**src/rtl/tm1638_frame_ctrl.sv**
```systemverilog
`default_nettype none
// ============================================================================
// Module      : tm1638_frame_ctrl
// Description : TM1638 LED&KEY refresh engine. Each accepted update sends a
//               write command, address + 16 display bytes and the display
//               control byte, optionally followed by a 4-byte key scan.
// Revision    : 1.0 - initial release
// ============================================================================
module tm1638_frame_ctrl #(
  parameter int CLK_DIV    = 25,
  parameter int NUM_DIGITS = 8,
  parameter int READ_KEYS  = 1
) (
  input  logic                    clk,
  input  logic                    rst,
  input  logic [8*NUM_DIGITS-1:0] seg_data_i,
  input  logic [NUM_DIGITS-1:0]   led_data_i,
  input  logic [2:0]              brightness_i,
  input  logic                    disp_on_i,
  input  logic                    upd_valid_i,
  output logic                    upd_ready_o,
  output logic                    busy_o,
  output logic                    stb_o,
  output logic                    sclk_o,
  output logic                    dio_out_o,
  output logic                    dio_oe_o,
  input  logic                    dio_in_i,
  output logic [31:0]             keys_o,
  output logic                    keys_valid_o
);

  localparam int            CW       = $clog2(CLK_DIV);
  localparam logic [CW-1:0] DIV_LAST = CW'(CLK_DIV - 1);

  localparam logic [2:0] S_IDLE = 3'd0;
  localparam logic [2:0] S_CMD  = 3'd1;
  localparam logic [2:0] S_DATA = 3'd2;
  localparam logic [2:0] S_CTRL = 3'd3;
  localparam logic [2:0] S_KEY  = 3'd4;

  logic [2:0]              state_q, state_d;
  logic [CW-1:0]           div_q, div_d;
  logic [8:0]              tick_q, tick_d;   // tick index inside the current frame
  logic [8*NUM_DIGITS-1:0] seg_q;
  logic [NUM_DIGITS-1:0]   led_q;
  logic [2:0]              bright_q;
  logic                    on_q;
  logic                    stb_q, stb_d, sclk_q, sclk_d, dio_q, dio_d, oe_q, oe_d;
  logic [31:0]             shift_q, shift_d, keys_q, keys_d;
  logic                    kv_q, kv_d;

  logic         accept, tick, frame_done, is_key, bit_val;
  logic [8:0]   last_idx, wr_end, hold_idx;
  logic [7:0]   bit_idx;
  logic [127:0] data_bytes;
  logic [135:0] frame_vec;

  assign accept     = (state_q == S_IDLE) && upd_valid_i;
  assign tick       = (state_q != S_IDLE) && (div_q == DIV_LAST);
  assign frame_done = tick && (tick_q == last_idx);
  assign is_key     = (state_q == S_KEY);
  assign hold_idx   = last_idx - 9'd2;
  // On odd (data) ticks t = 2k+1, t>>1 is the serial bit number k.
  assign bit_idx    = tick_q[8:1];
  assign bit_val    = frame_vec[bit_idx];

  // Display RAM image: even address = segments, odd address = LED in bit0.
  for (genvar d = 0; d < 8; d++) begin : g_digit
    if (d < NUM_DIGITS) begin : g_used
      assign data_bytes[16*d +: 8]   = seg_q[8*d +: 8];
      assign data_bytes[16*d+8 +: 8] = {7'd0, led_q[d]};
    end else begin : g_unused
      assign data_bytes[16*d +: 16] = 16'd0;
    end
  end

  // Per-frame byte stream and length, selected by the current frame
  always_comb begin
    last_idx  = 9'd19;
    wr_end    = 9'd16;
    frame_vec = {128'd0, 8'h40};
    case (state_q)
      S_DATA: begin
        last_idx  = 9'd275;
        wr_end    = 9'd272;
        frame_vec = {data_bytes, 8'hC0};
      end
      S_CTRL:  frame_vec = {128'd0, 4'h8, on_q, bright_q};
      S_KEY: begin
        last_idx  = 9'd85;
        frame_vec = {128'd0, 8'h42};
      end
      default: ;
    endcase
  end

  // State register
  always_ff @(posedge clk or negedge rst) begin
    if (!rst) state_q <= S_IDLE;
    else      state_q <= state_d;
  end

  // Next-state: frames advance on their final gap tick
  always_comb begin
    state_d = state_q;
    case (state_q)
      S_IDLE:  if (accept) state_d = S_CMD;
      S_CMD:   if (frame_done) state_d = S_DATA;
      S_DATA:  if (frame_done) state_d = S_CTRL;
      S_CTRL:  if (frame_done) state_d = (READ_KEYS != 0) ? S_KEY : S_IDLE;
      S_KEY:   if (frame_done) state_d = S_IDLE;
      default: state_d = S_IDLE;
    endcase
  end

  // Outputs: pin levels, divider, tick index and key capture for the next cycle
  always_comb begin
    stb_d   = stb_q;
    sclk_d  = sclk_q;
    dio_d   = dio_q;
    oe_d    = oe_q;
    shift_d = shift_q;
    keys_d  = keys_q;
    kv_d    = 1'b0;
    div_d   = (state_q == S_IDLE || div_q == DIV_LAST) ? '0 : div_q + CW'(1);
    tick_d  = tick_q;
    if (tick) begin
      tick_d = frame_done ? 9'd0 : tick_q + 9'd1;
      if (tick_q == 9'd0) begin
        stb_d  = 1'b0;
        sclk_d = 1'b1;
      end else if (tick_q <= wr_end) begin
        sclk_d = ~tick_q[0];
        oe_d   = 1'b1;
        if (tick_q[0]) dio_d = bit_val;
      end else if (is_key && tick_q <= 9'd18) begin
        sclk_d = 1'b1;
        oe_d   = 1'b0;
        dio_d  = 1'b1;
      end else if (is_key && tick_q <= 9'd82) begin
        sclk_d = ~tick_q[0];
        oe_d   = 1'b0;
        // Key bits are taken on the edge that raises sclk.
        if (!tick_q[0]) shift_d = {dio_in_i, shift_q[31:1]};
      end else if (tick_q == hold_idx) begin
        stb_d  = 1'b0;
        sclk_d = 1'b1;
        dio_d  = 1'b1;
        oe_d   = 1'b1;
      end else begin
        stb_d  = 1'b1;
        sclk_d = 1'b1;
        dio_d  = 1'b1;
        oe_d   = 1'b1;
      end
      if (frame_done && is_key) begin
        keys_d = shift_q;
        kv_d   = 1'b1;
      end
    end
  end

  // Datapath registers and request shadow copies
  always_ff @(posedge clk or negedge rst) begin
    if (!rst) begin
      div_q    <= '0;
      tick_q   <= '0;
      seg_q    <= '0;
      led_q    <= '0;
      bright_q <= '0;
      on_q     <= 1'b0;
      stb_q    <= 1'b1;
      sclk_q   <= 1'b1;
      dio_q    <= 1'b1;
      oe_q     <= 1'b1;
      shift_q  <= '0;
      keys_q   <= '0;
      kv_q     <= 1'b0;
    end else begin
      div_q   <= div_d;
      tick_q  <= tick_d;
      if (accept) begin
        seg_q    <= seg_data_i;
        led_q    <= led_data_i;
        bright_q <= brightness_i;
        on_q     <= disp_on_i;
      end
      stb_q   <= stb_d;
      sclk_q  <= sclk_d;
      dio_q   <= dio_d;
      oe_q    <= oe_d;
      shift_q <= shift_d;
      keys_q  <= keys_d;
      kv_q    <= kv_d;
    end
  end

  assign upd_ready_o  = (state_q == S_IDLE);
  assign busy_o       = (state_q != S_IDLE);
  assign stb_o        = stb_q;
  assign sclk_o       = sclk_q;
  assign dio_out_o    = dio_q;
  assign dio_oe_o     = oe_q;
  assign keys_o       = keys_q;
  assign keys_valid_o = kv_q;

endmodule
`default_nettype wire

```
**config.mk**
```make
export PLATFORM = asap7
export DESIGN_NAME = tm1638_frame_ctrl
export DESIGN_NICKNAME = d
export VERILOG_FILES = /design/src/rtl/tm1638_frame_ctrl.sv
export SDC_FILE = /design/constraint.sdc
export NUM_CORES = 1
export LEC_CHECK = 0
export BUFFER_PORTS_ARGS = -buffer_cell BUFx3_ASAP7_75t_R
export CAP_MARGIN = 25
export CORE_MARGIN = 3
export CORE_UTILIZATION = 53
export CORNER = WC
export DETAILED_ROUTE_END_ITERATION = 16
export GPL_ROUTABILITY_DRIVEN = 0
export PLACE_DENSITY = 0.87
export RECOVER_POWER = 50
export SYNTH_ARGS = -nofsm -noshare
export SYNTH_HDL_FRONTEND = slang
export SYNTH_SLANG_ARGS = --single-unit
```
**constraint.sdc**
```tcl
# times in ps, capacitances in fF
create_clock -name clk -period 600 [get_ports clk]
set_input_delay 120 -clock clk [delete_from_list [all_inputs] [get_ports clk]]
set_output_delay 120 -clock clk [all_outputs]
set_load 2 [all_outputs]
```
==> results of run 1 <==
[power by group]
group	switching (W)	internal [W]
registers	0.0000222	0.000206
logic	0.0000574	0.0000675
clock network	0.0000917	0.000109
[registers in the layout (all words and copies together), names as in the netlist]
signal,flops
seg_q,64
keys_o,32
shift_q,32
tick_q,9
led_q,8
div_q,5
bright_q,3
state_q,3
dio_oe_o,1
dio_out_o,1
keys_valid_o,1
on_q,1
sclk_o,1
stb_o,1
[metrics by stage]
stage | utilization [%] | worst slack, ps | total power (W) | cells
floorplan | - | 22.2 | 0.000329 | 972
global placement | 63.2 | 68.9 | 0.000356 | 1169
detailed placement | 63.2 | 64.2 | 0.000358 | 1169
CTS | 65.3 | 60.4 | 0.000558 | 1199
global route | 65.2 | 37.4 | 0.000574 | 1199
finish | 65.2 | 48.5 | 0.000556 | 1199
[worst min path at each step]
stage,end,cells after the start,from
final,seg_q[51]$_DFFE_PN0P_,2,seg_data_i[51]
after CTS,keys_o[7]$_DFFE_PN0P_,1,rst
after global routing,bright_q[1]$_DFFE_PN0P_,2,brightness_i[1]
after detailed placement,dio_oe_o$_DFFE_PN1P_,1,dio_oe_o$_DFFE_PN1P_
after global placement,sclk_o$_DFFE_PN1P_,1,sclk_o$_DFFE_PN1P_
after floorplan,dio_oe_o$_DFFE_PN1P_,0,rst
[critical path, delay by kind of cell, from the launching register on]
kind	cells	cell delay, ps
AO/OA/AOI/OAI	1	57
XOR/XNOR	1	49
buffers and inverters	3	173
flip-flops	1	92
AND/OR/NAND/NOR	2	137
[kinds of logic (layout without fill, tap and decap cells)]
family          Yosys count  in the layout
xor+xnor                 14             14
flops                   162            162
other cells               1            162
fa+ha+maj                 1              1
compound gates          210            210
buf+inv                 140            259
simple gates            283            283
[area by class of cell]
type | count | area [um2]
well taps | 108 | 3.15
clock buffers | 22 | 3.94
clock inverters | 8 | 0.685
fillers | 1120 | 75.8
tie cells | 162 | 7.09
multi-input cells | 508 | 49.8
repair buffers | 150 | 12.8
flip-flops and latches | 162 | 61.4
inverters | 79 | 3.46
[metal layers]
metal	vias up	global-route usage (%)	routed length, um
M7	-	0	0
M6	0	0	0
M5	2	2.26	122
M4	85	4.09	378
M3	530	12.0	1080
M2	4328	13.8	796
M1	3050	-	-
[cell usage after synthesis (2+ instances only)]
cell type    instances
OR2x2                2
DFFASRHQNx1        162
AO21x1              87
OR5x1                5
AND3x1              16
OA211x2             26
INVx1               79
NOR2x1              85
AND4x1              16
AND5x1               3
XNOR2x2             12
NAND3x1              3
AND2x2              43
OA21x2              40
XOR2x2               2
BUFx2               54
BUFx3                6
AO33x2               3
OR3x1               15
OAI21x1             11
OA33x2               2
OR4x1               10
AOI21x1             35
AO32x1               3
NAND2x1             83
==> flow_metrics.env, run 1 <==
export IMPL_outcome="finished with violations"
export IMPL_violations="slew limit"
export IMPL_ios=119
export IMPL_netlist_area_um2=119
export IMPL_cp_required_ps=691
export IMPL_drc=0
export IMPL_dieHeight_um=21.0
export IMPL_wl_per_cell_um=1.98
export IMPL_dr_total_vias=7995
export IMPL_ys_seq_area_share_pct=51.5
export IMPL_dieArea_um2=441
export IMPL_grt_usage_pct=6.51
export IMPL_coreArea_um2=218
export IMPL_clk_pin_slew_ps=25
export IMPL_dieWidth_um=21.0
export IMPL_timing_fmax_ghz=1.81
export IMPL_ys_flop_type="DFFASRHQNx1"
export IMPL_synth_comb_area_leader="simple AND/OR/NAND/NOR gates"
export IMPL_cts_tree="built"
export IMPL_synthAdderAreaFrac_pct=0.110
export IMPL_num_rows=54
export IMPL_crit_chain="BUFx2 -> INVx1 -> AND3x1 -> XOR2x2 -> AND4x1 -> BUFx3 -> OA21x2"
export IMPL_slowest_stage="DFFASRHQNx1"
export IMPL_peakVddDrop_mv=1.68
export IMPL_cts_root_buffer="BUFx4"
export IMPL_ys_warn_count=1
export IMPL_drive_above_1_share_pct=28.7
export IMPL_synth_cell_types=33
export IMPL_regToRegEndpoint="keys_o[31]$_DFFE_PN0P_"
export IMPL_synth_area_per_cell_um2=0.147
export IMPL_maxCapViolations=0
export IMPL_design_area_um2=142
export IMPL_start_util_pct=54.7
export IMPL_n_antenna_cell=0
export IMPL_yosys_top_cells_area="DFFASRHQNx1 51%, AO21x1 6.4%, NOR2x1 6.2%"
export IMPL_fin_setup_tns_ps=0
export IMPL_tightest_slew_ps=564
export IMPL_max_stage_delay_ps=92
export IMPL_port_buffers=118
export IMPL_grt_pass1_wl_um=3720
export IMPL_pwr_density_cell_nw_per_um2=3910
export IMPL_reg2regPathDepth=7
export IMPL_detailed_place_hpwl_um=1850
export IMPL_final_cell_mix="162 x DFFASRHQNx1, 162 x TIEHIx1, 118 x BUFx3"
export IMPL_p_leak_nw=1560
export IMPL_hold_viol=0
export IMPL_synth_ff_latch_count=162
export IMPL_crit_path_max_fanout=33
export IMPL_hp_class="input pin to flop"
export IMPL_holdBufCountCts=0
export IMPL_h_tree_depth=4
export IMPL_setup_viol=0
export IMPL_yosysTopAreaCellShare_pct=51.5
export IMPL_cts_sinks=162
export IMPL_r2r_start="state_q[1]$_DFFE_PN0P_"
export IMPL_final_setup_skew_ps=8.44
export IMPL_synthCells=811
export IMPL_critPathLaunch="state_q[1]$_DFFE_PN0P_"
export IMPL_cts_setup_buffers=0
export IMPL_drt_pre_antenna_iters=6
export IMPL_final_antenna_net_count=0
export IMPL_grt_remaining_overflow=0
export IMPL_worstSetupPathType="flop to flop"
export IMPL_worst_setup_path_end_kind="flop"
export IMPL_post_cts_resize_count=0
export IMPL_grt_setup_unrepaired="no"
export IMPL_r2r_setup_slack_ps=48
export IMPL_synthArstFlopShare_pct=100
export IMPL_finalCriticalPeriod_ps=552
export IMPL_synth_compound_area_share_pct=18.2
export IMPL_startpoint_type="flop"
export IMPL_yosys_area_share_simple_pct=21.6
export IMPL_hold_worst_slack_ps=22.0
export IMPL_dpl_cell_area_um2=138
export IMPL_slew_headroom_pct=-76.4
export IMPL_synth_xor_area_share_pct=1.88
export IMPL_post_route_period_util_pct=91.9
export IMPL_clk_latency_ps=124
export IMPL_area_delta_synth_final_pct=19.3
export IMPL_maxSlewViolCount=81
export IMPL_synth_top_area_cell="DFFASRHQNx1"
export IMPL_wl_um=2380
export IMPL_drt_vias_per_instance=6.67
export IMPL_endpoint="keys_o[31]$_DFFE_PN0P_"
export IMPL_cp_arrival_ps=643
export IMPL_grt_start_max_net_pins=81
export IMPL_drt_initial_drc_count=242
export IMPL_numCtsBuffers=17
export IMPL_clockBufferDepth=2
export IMPL_grt_pass1_vias=7350
export IMPL_num_nets_final=1160
No activity file was read; power rests on OpenSTA's default activity.
==> run 2, diff against run 1 <==
--- a/config.mk
+++ b/config.mk
@@ -8,11 +8,11 @@
 export BUFFER_PORTS_ARGS = -buffer_cell BUFx3_ASAP7_75t_R
 export CAP_MARGIN = 25
 export CORE_MARGIN = 3
-export CORE_UTILIZATION = 53
+export CORE_UTILIZATION = 40
 export CORNER = WC
 export DETAILED_ROUTE_END_ITERATION = 16
 export GPL_ROUTABILITY_DRIVEN = 0
-export PLACE_DENSITY = 0.87
+export PLACE_DENSITY_LB_ADDON = 0.1
 export RECOVER_POWER = 50
 export SYNTH_ARGS = -nofsm -noshare
 export SYNTH_HDL_FRONTEND = slang
==> run 2 against run 1 <==
Effect of this change: clock skew up 0.49 ps; critical endpoint is now keys_o[30]$_DFFE_PN0P_; design area increased by 0.83%; register-to-register slack better by 15 ps; die area is 23% higher; via count fell by 0.96%; the run still ends with slew limit unresolved; worst hold slack lost 3.4 ps; wire length up 7.7%; critical path depth did not move; sequential share of layout area decreased by 0.36 points; total power rose by 0.78%; global-route usage shrank 0.85 points; largest power group unchanged; non-clock buffer count increased by 4.
==> flow_metrics.env, run 2 (synthesis results as in run 1) <==
export IMPL_grt_setup_unrepaired="no"
export IMPL_hp_class="input pin to flop"
export IMPL_utilization_pct=49.0
export IMPL_port_buffers=118
export IMPL_peakVddDrop_mv=1.60
export IMPL_grt_pass1_vias=7293
export IMPL_timing_fmax_ghz=1.86
export IMPL_detailed_place_hpwl_um=1890
export IMPL_dr_total_vias=7918
export IMPL_pwr_density_cell_nw_per_um2=3900
export IMPL_dpl_cell_area_um2=139
export IMPL_power_frac_comb_pct=23.3
export IMPL_fillCellCount=1594
export IMPL_cts_tree="built"
export IMPL_cts_setup_buffers=0
export IMPL_crit_path_max_fanout=28
export IMPL_worst_setup_path_end_kind="flop"
export IMPL_drive_above_1_share_pct=29.1
export IMPL_coreArea_um2=293
export IMPL_fin_setup_tns_ps=0
export IMPL_num_rows=63
export IMPL_drt_pre_antenna_iters=4
export IMPL_p_switching_w=0.000173
export IMPL_clockBufferDepth=2
export IMPL_worstHoldEndpoint="seg_q[42]$_DFFE_PN0P_"
export IMPL_drt_vias_per_instance=6.48
export IMPL_maxCapViolations=0
export IMPL_largest_register="seg_q"
export IMPL_dieHeight_um=23.3
export IMPL_clk_pin_slew_ps=26
export IMPL_cp_arrival_ps=628
export IMPL_wl_per_cell_um=2.09
export IMPL_worstSetupPathType="flop to flop"
export IMPL_finalCriticalPeriod_ps=537
export IMPL_n_antenna_cell=0
export IMPL_dieArea_um2=541
export IMPL_drt_initial_drc_count=249
export IMPL_r2r_start="state_q[1]$_DFFE_PN0P_"
export IMPL_grt_pass1_wl_um=3900
export IMPL_r2r_setup_slack_ps=63
export IMPL_area_delta_synth_final_pct=20.3
export IMPL_grt_usage_pct=5.66
export IMPL_final_setup_skew_ps=8.93
export IMPL_start_util_pct=40.7
export IMPL_regToRegEndpoint="keys_o[30]$_DFFE_PN0P_"
export IMPL_cts_sinks=162
export IMPL_h_tree_depth=4
export IMPL_p_clk_share_pct=36.5
export IMPL_largest_reg_flops=64
export IMPL_ios=119
export IMPL_clk_latency_ps=127
export IMPL_layout_area_seq_um2=61.4
export IMPL_grt_start_max_net_pins=73
export IMPL_p_sw_share_pct=30.8
export IMPL_dieWidth_um=23.3
export IMPL_design_area_um2=143
export IMPL_critPathLaunch="state_q[1]$_DFFE_PN0P_"
export IMPL_maxSlewViolCount=123
export IMPL_tightest_slew_ps=533
export IMPL_startpoint_type="flop"
export IMPL_final_antenna_net_count=0
export IMPL_numCtsBuffers=17
export IMPL_num_nets_final=1164
export IMPL_holdPathStages=2
export IMPL_cts_root_buffer="BUFx4"
export IMPL_final_cell_mix="162 x DFFASRHQNx1, 162 x TIEHIx1, 116 x BUFx3"
export IMPL_post_route_period_util_pct=89.4
export IMPL_multiInputGateArea_um2=49.8
export IMPL_reg2regPathDepth=7
export IMPL_drc=0
export IMPL_p_int_w=0.000386
export IMPL_outcome="finished with violations"
export IMPL_min_from="seg_data_i[42]"
export IMPL_hold_viol=0
export IMPL_grt_remaining_overflow=0
export IMPL_cp_required_ps=692
export IMPL_wl_um=2560
export IMPL_violations="slew limit"
export IMPL_setup_viol=0
export IMPL_p_leak_nw=1580
export IMPL_pwr_share_seq_pct=40.2
export IMPL_slew_headroom_pct=-66.7
-- run 2: cell count changes in the layout (fill, tap and decap cells not counted), sizes merged --
cell	previous run	this run
BUF	172	177
-- run 2: metal layers --
metal  routed length (um)  global-route usage (%)  share of wire (%)
M5                    154                    2.37                6.0
M7                      0                       0                  0
M3                   1170                    10.7                 46
M2                    963                    11.7                 38
M4                    265                    3.07                 10
M6                      0                       0                  0
-- run 2: critical path: stages, from the launching register on --
cell         delay, ps
DFFASRHQNx1         92
BUFx2               47
INVx1               38
AND3x1              82
XOR2x2              49
AND4x1              53
BUFx3               77
OA21x2              55
-- run 2: area by class of cell --
| cell class | instances | share of cell area [%] |
|---|---|---|
| inverter | 79 | 2.42 |
| clock buffer | 23 | 2.82 |
| timing repair buffer | 154 | 9.30 |
| tap | 126 | 2.56 |
| sequential | 162 | 42.8 |
| multi-input combinational | 508 | 34.7 |
| tie | 162 | 4.94 |
| clock inverter | 8 | 0.457 |
-- run 2: what timing repair did --
item                                   CTS  global route
setup endpoints to repair                0             0
endpoints found under the hold margin    0             3
resized for setup                        0             0
hold buffers                             0             1
-- run 2: how the worst max path moves through the flow --
stage                              end  slack (ps)  cells past startpoint
2_1_floorplan    tick_q[8]$_DFFE_PN0P_          22                      9
3_5_place_dp     dio_out_o$_DFFE_PN1P_          68                      7
5_1_grt        shift_q[30]$_DFFE_PN0P_          45                      7
3_3_place_gp     dio_out_o$_DFFE_PN1P_          69                      7
6_report        keys_o[30]$_DFFE_PN0P_          63                      7
4_1_cts          dio_out_o$_DFFE_PN1P_          63                      7
-- run 2: power by group through the flow --
stage	registers, W	clock network [W]	logic [W]
after detailed placement	0.000229	0	0.000131
after global routing	0.000227	0.000217	0.000139
after global placement	0.000229	0	0.000131
after CTS	0.000226	0.000209	0.000131
final	0.000225	0.000204	0.000130
after floorplan	0.000227	0	0.000101
-- run 2: stage by stage --
stage | cells | power, W | worst slack (ps) | hold slack, ps
2_1_floorplan | 972 | 0.000329 | 22.2 | 77.2
3_3_place_gp | 1190 | 0.000360 | 69.2 | 86.6
3_5_place_dp | 1190 | 0.000360 | 67.6 | 86.4
4_1_cts | 1221 | 0.000566 | 62.8 | 12.2
5_1_grt | 1222 | 0.000583 | 45.4 | 10.1
6_report | 1222 | 0.000560 | 63.4 | 18.7
==> run 3, diff against run 2 <==
==> constraint.sdc (replaced) <==
# times in ps, capacitances in fF
create_clock -name clk -period 600 [get_ports clk]
set_input_delay 60 -clock clk [delete_from_list [all_inputs] [get_ports clk]]
set_output_delay 60 -clock clk [all_outputs]
set_load 2 [all_outputs]
==> run 3 against run 2 <==
Effect of this change: the flow still finishes with violations (slew limit); register-to-register slack worse by 2 ps; sequential share of layout area is 3.1 points lower; critical path depth is 1 lower; wire length is 4.1% higher; worst setup slack worse by 1.6 ps; non-clock buffer count is 155 higher; via count is 6.9% higher; combinational power is 9% higher; clock power hardly changed.
==> flow_metrics.env, run 3 (synthesis results as in run 1) <==
export IMPL_wl_um=2660
export IMPL_grt_remaining_overflow=0
export IMPL_worst_setup_path_end_kind="flop"
export IMPL_p_switching_w=0.000177
export IMPL_pwr_density_cell_nw_per_um2=3710
export IMPL_hp_class="input pin to flop"
export IMPL_grt_pass1_vias=8019
export IMPL_dieArea_um2=541
export IMPL_dr_total_vias=8461
export IMPL_p_sw_share_pct=30.8
export IMPL_cts_setup_buffers=0
export IMPL_final_antenna_net_count=0
export IMPL_final_cell_mix="198 x BUFx2, 162 x DFFASRHQNx1, 162 x TIEHIx1"
export IMPL_pwr_share_seq_pct=39.5
export IMPL_setup_viol=0
export IMPL_power_frac_comb_pct=24.8
export IMPL_drt_initial_drc_count=258
export IMPL_reg2regPathDepth=6
export IMPL_final_setup_skew_ps=8.88
export IMPL_num_nets_final=1319
export IMPL_multiInputGateArea_um2=49.8
export IMPL_hold_worst_slack_ps=11.8
export IMPL_h_tree_depth=4
export IMPL_crit_path_max_fanout=5
export IMPL_dieWidth_um=23.3
export IMPL_drive_above_1_share_pct=37.8
export IMPL_drt_pre_antenna_iters=4
export IMPL_layout_area_seq_um2=61.4
export IMPL_utilization_pct=52.7
export IMPL_largest_register="seg_q"
export IMPL_numCtsBuffers=17
export IMPL_drt_vias_per_instance=6.15
export IMPL_maxCapViolations=0
export IMPL_drc=0
export IMPL_grt_pass1_wl_um=4200
export IMPL_start_util_pct=40.7
export IMPL_largest_reg_flops=64
export IMPL_clk_pin_slew_ps=26
export IMPL_ios=119
export IMPL_cp_arrival_ps=629
export IMPL_layout_commonest_cell="BUFx2"
export IMPL_hold_viol=0
export IMPL_timing_fmax_ghz=1.86
export IMPL_num_rows=63
export IMPL_clockBufferDepth=2
export IMPL_outcome="finished with violations"
export IMPL_endpoint="tick_q[8]$_DFFE_PN0P_"
export IMPL_r2r_setup_slack_ps=62
export IMPL_dieHeight_um=23.3
export IMPL_holdBufCountCts=158
export IMPL_p_clk_share_pct=35.7
export IMPL_worstSetupPathType="flop to flop"
export IMPL_cts_tree="built"
export IMPL_regToRegEndpoint="tick_q[8]$_DFFE_PN0P_"
export IMPL_cts_root_buffer="BUFx4"
export IMPL_p_int_w=0.000395
export IMPL_cts_sinks=162
export IMPL_cp_required_ps=691
export IMPL_tightest_slew_ps=512
export IMPL_violations="slew limit"
export IMPL_port_buffers=118
export IMPL_detailed_place_hpwl_um=1920
export IMPL_n_antenna_cell=0
export IMPL_fin_setup_tns_ps=0
export IMPL_r2r_start="div_q[2]$_DFF_PN0_"
export IMPL_grt_usage_pct=6.04
export IMPL_fillCellCount=1662
export IMPL_peakVddDrop_mv=1.83
export IMPL_wl_per_cell_um=1.93
export IMPL_grt_setup_unrepaired="no"
export IMPL_holdPathStages=4
export IMPL_slew_headroom_pct=-60.0
export IMPL_clk_latency_ps=126
export IMPL_critPathLaunch="div_q[2]$_DFF_PN0_"
export IMPL_grt_start_max_net_pins=75
export IMPL_post_route_period_util_pct=89.7
export IMPL_coreArea_um2=293
export IMPL_maxSlewViolCount=75
export IMPL_p_leak_nw=1710
export IMPL_startpoint_type="flop"
export IMPL_finalCriticalPeriod_ps=538
export IMPL_power_w=0.000574
export IMPL_area_delta_synth_final_pct=29.5
-- run 3: final cells by class --
cell class / count / share of cell area, %
timing repair buffer: 309 / 15.8
tap: 126 / 2.38
inverter: 79 / 2.25
clock inverter: 8 / 0.425
sequential: 162 / 39.8
tie: 162 / 4.59
multi-input combinational: 508 / 32.2
clock buffer: 22 / 2.59
-- run 3: layer usage --
layer | wire [um] | vias to the layer above | global-route usage (%)
M2 | 1040 | 4704 | 13.1
M7 | 0 | - | 0
M5 | 132 | 2 | 2.10
M3 | 1250 | 312 | 11.6
M6 | 0 | 0 | 0
M4 | 236 | 75 | 2.83
M1 | - | 3368 | -
-- run 3: critical path, cell delays in order (launching register included) --
cell	delay, ps
DFFASRHQNx1	112
NAND2x1	26
OR5x1	102
OR5x1	101
OR5x1	81
XOR2x2	54
AND2x4	27
-- run 3: worst min-delay path by stage --
stage	from	endpoint	slack [ps]
global placement	sclk_o$_DFFE_PN1P_	sclk_o$_DFFE_PN1P_	85
CTS	seg_data_i[40]	seg_q[40]$_DFFE_PN0P_	7
floorplan	rst	dio_oe_o$_DFFE_PN1P_	17
global route	seg_data_i[51]	seg_q[51]$_DFFE_PN0P_	3
detailed placement	sclk_o$_DFFE_PN1P_	sclk_o$_DFFE_PN1P_	87
finish	seg_data_i[46]	seg_q[46]$_DFFE_PN0P_	12
-- run 3: power by group through the flow --
stage | Clock, W | Combinational, W | Sequential, W
2_1_floorplan | 0 | 0.000101 | 0.000227
3_3_place_gp | 0 | 0.000128 | 0.000230
3_5_place_dp | 0 | 0.000129 | 0.000230
4_1_cts | 0.000209 | 0.000143 | 0.000227
5_1_grt | 0.000217 | 0.000151 | 0.000228
6_report | 0.000205 | 0.000142 | 0.000227
-- run 3: through the flow --
stage               std cells  setup slack [ps]  cell area, um2
finish                   1376              61.8             154
global route             1376              46.6             154
detailed placement       1188              65.4             139
global placement         1188              69.4             139
floorplan                 972              22.2             126
CTS                      1376              62.5             155
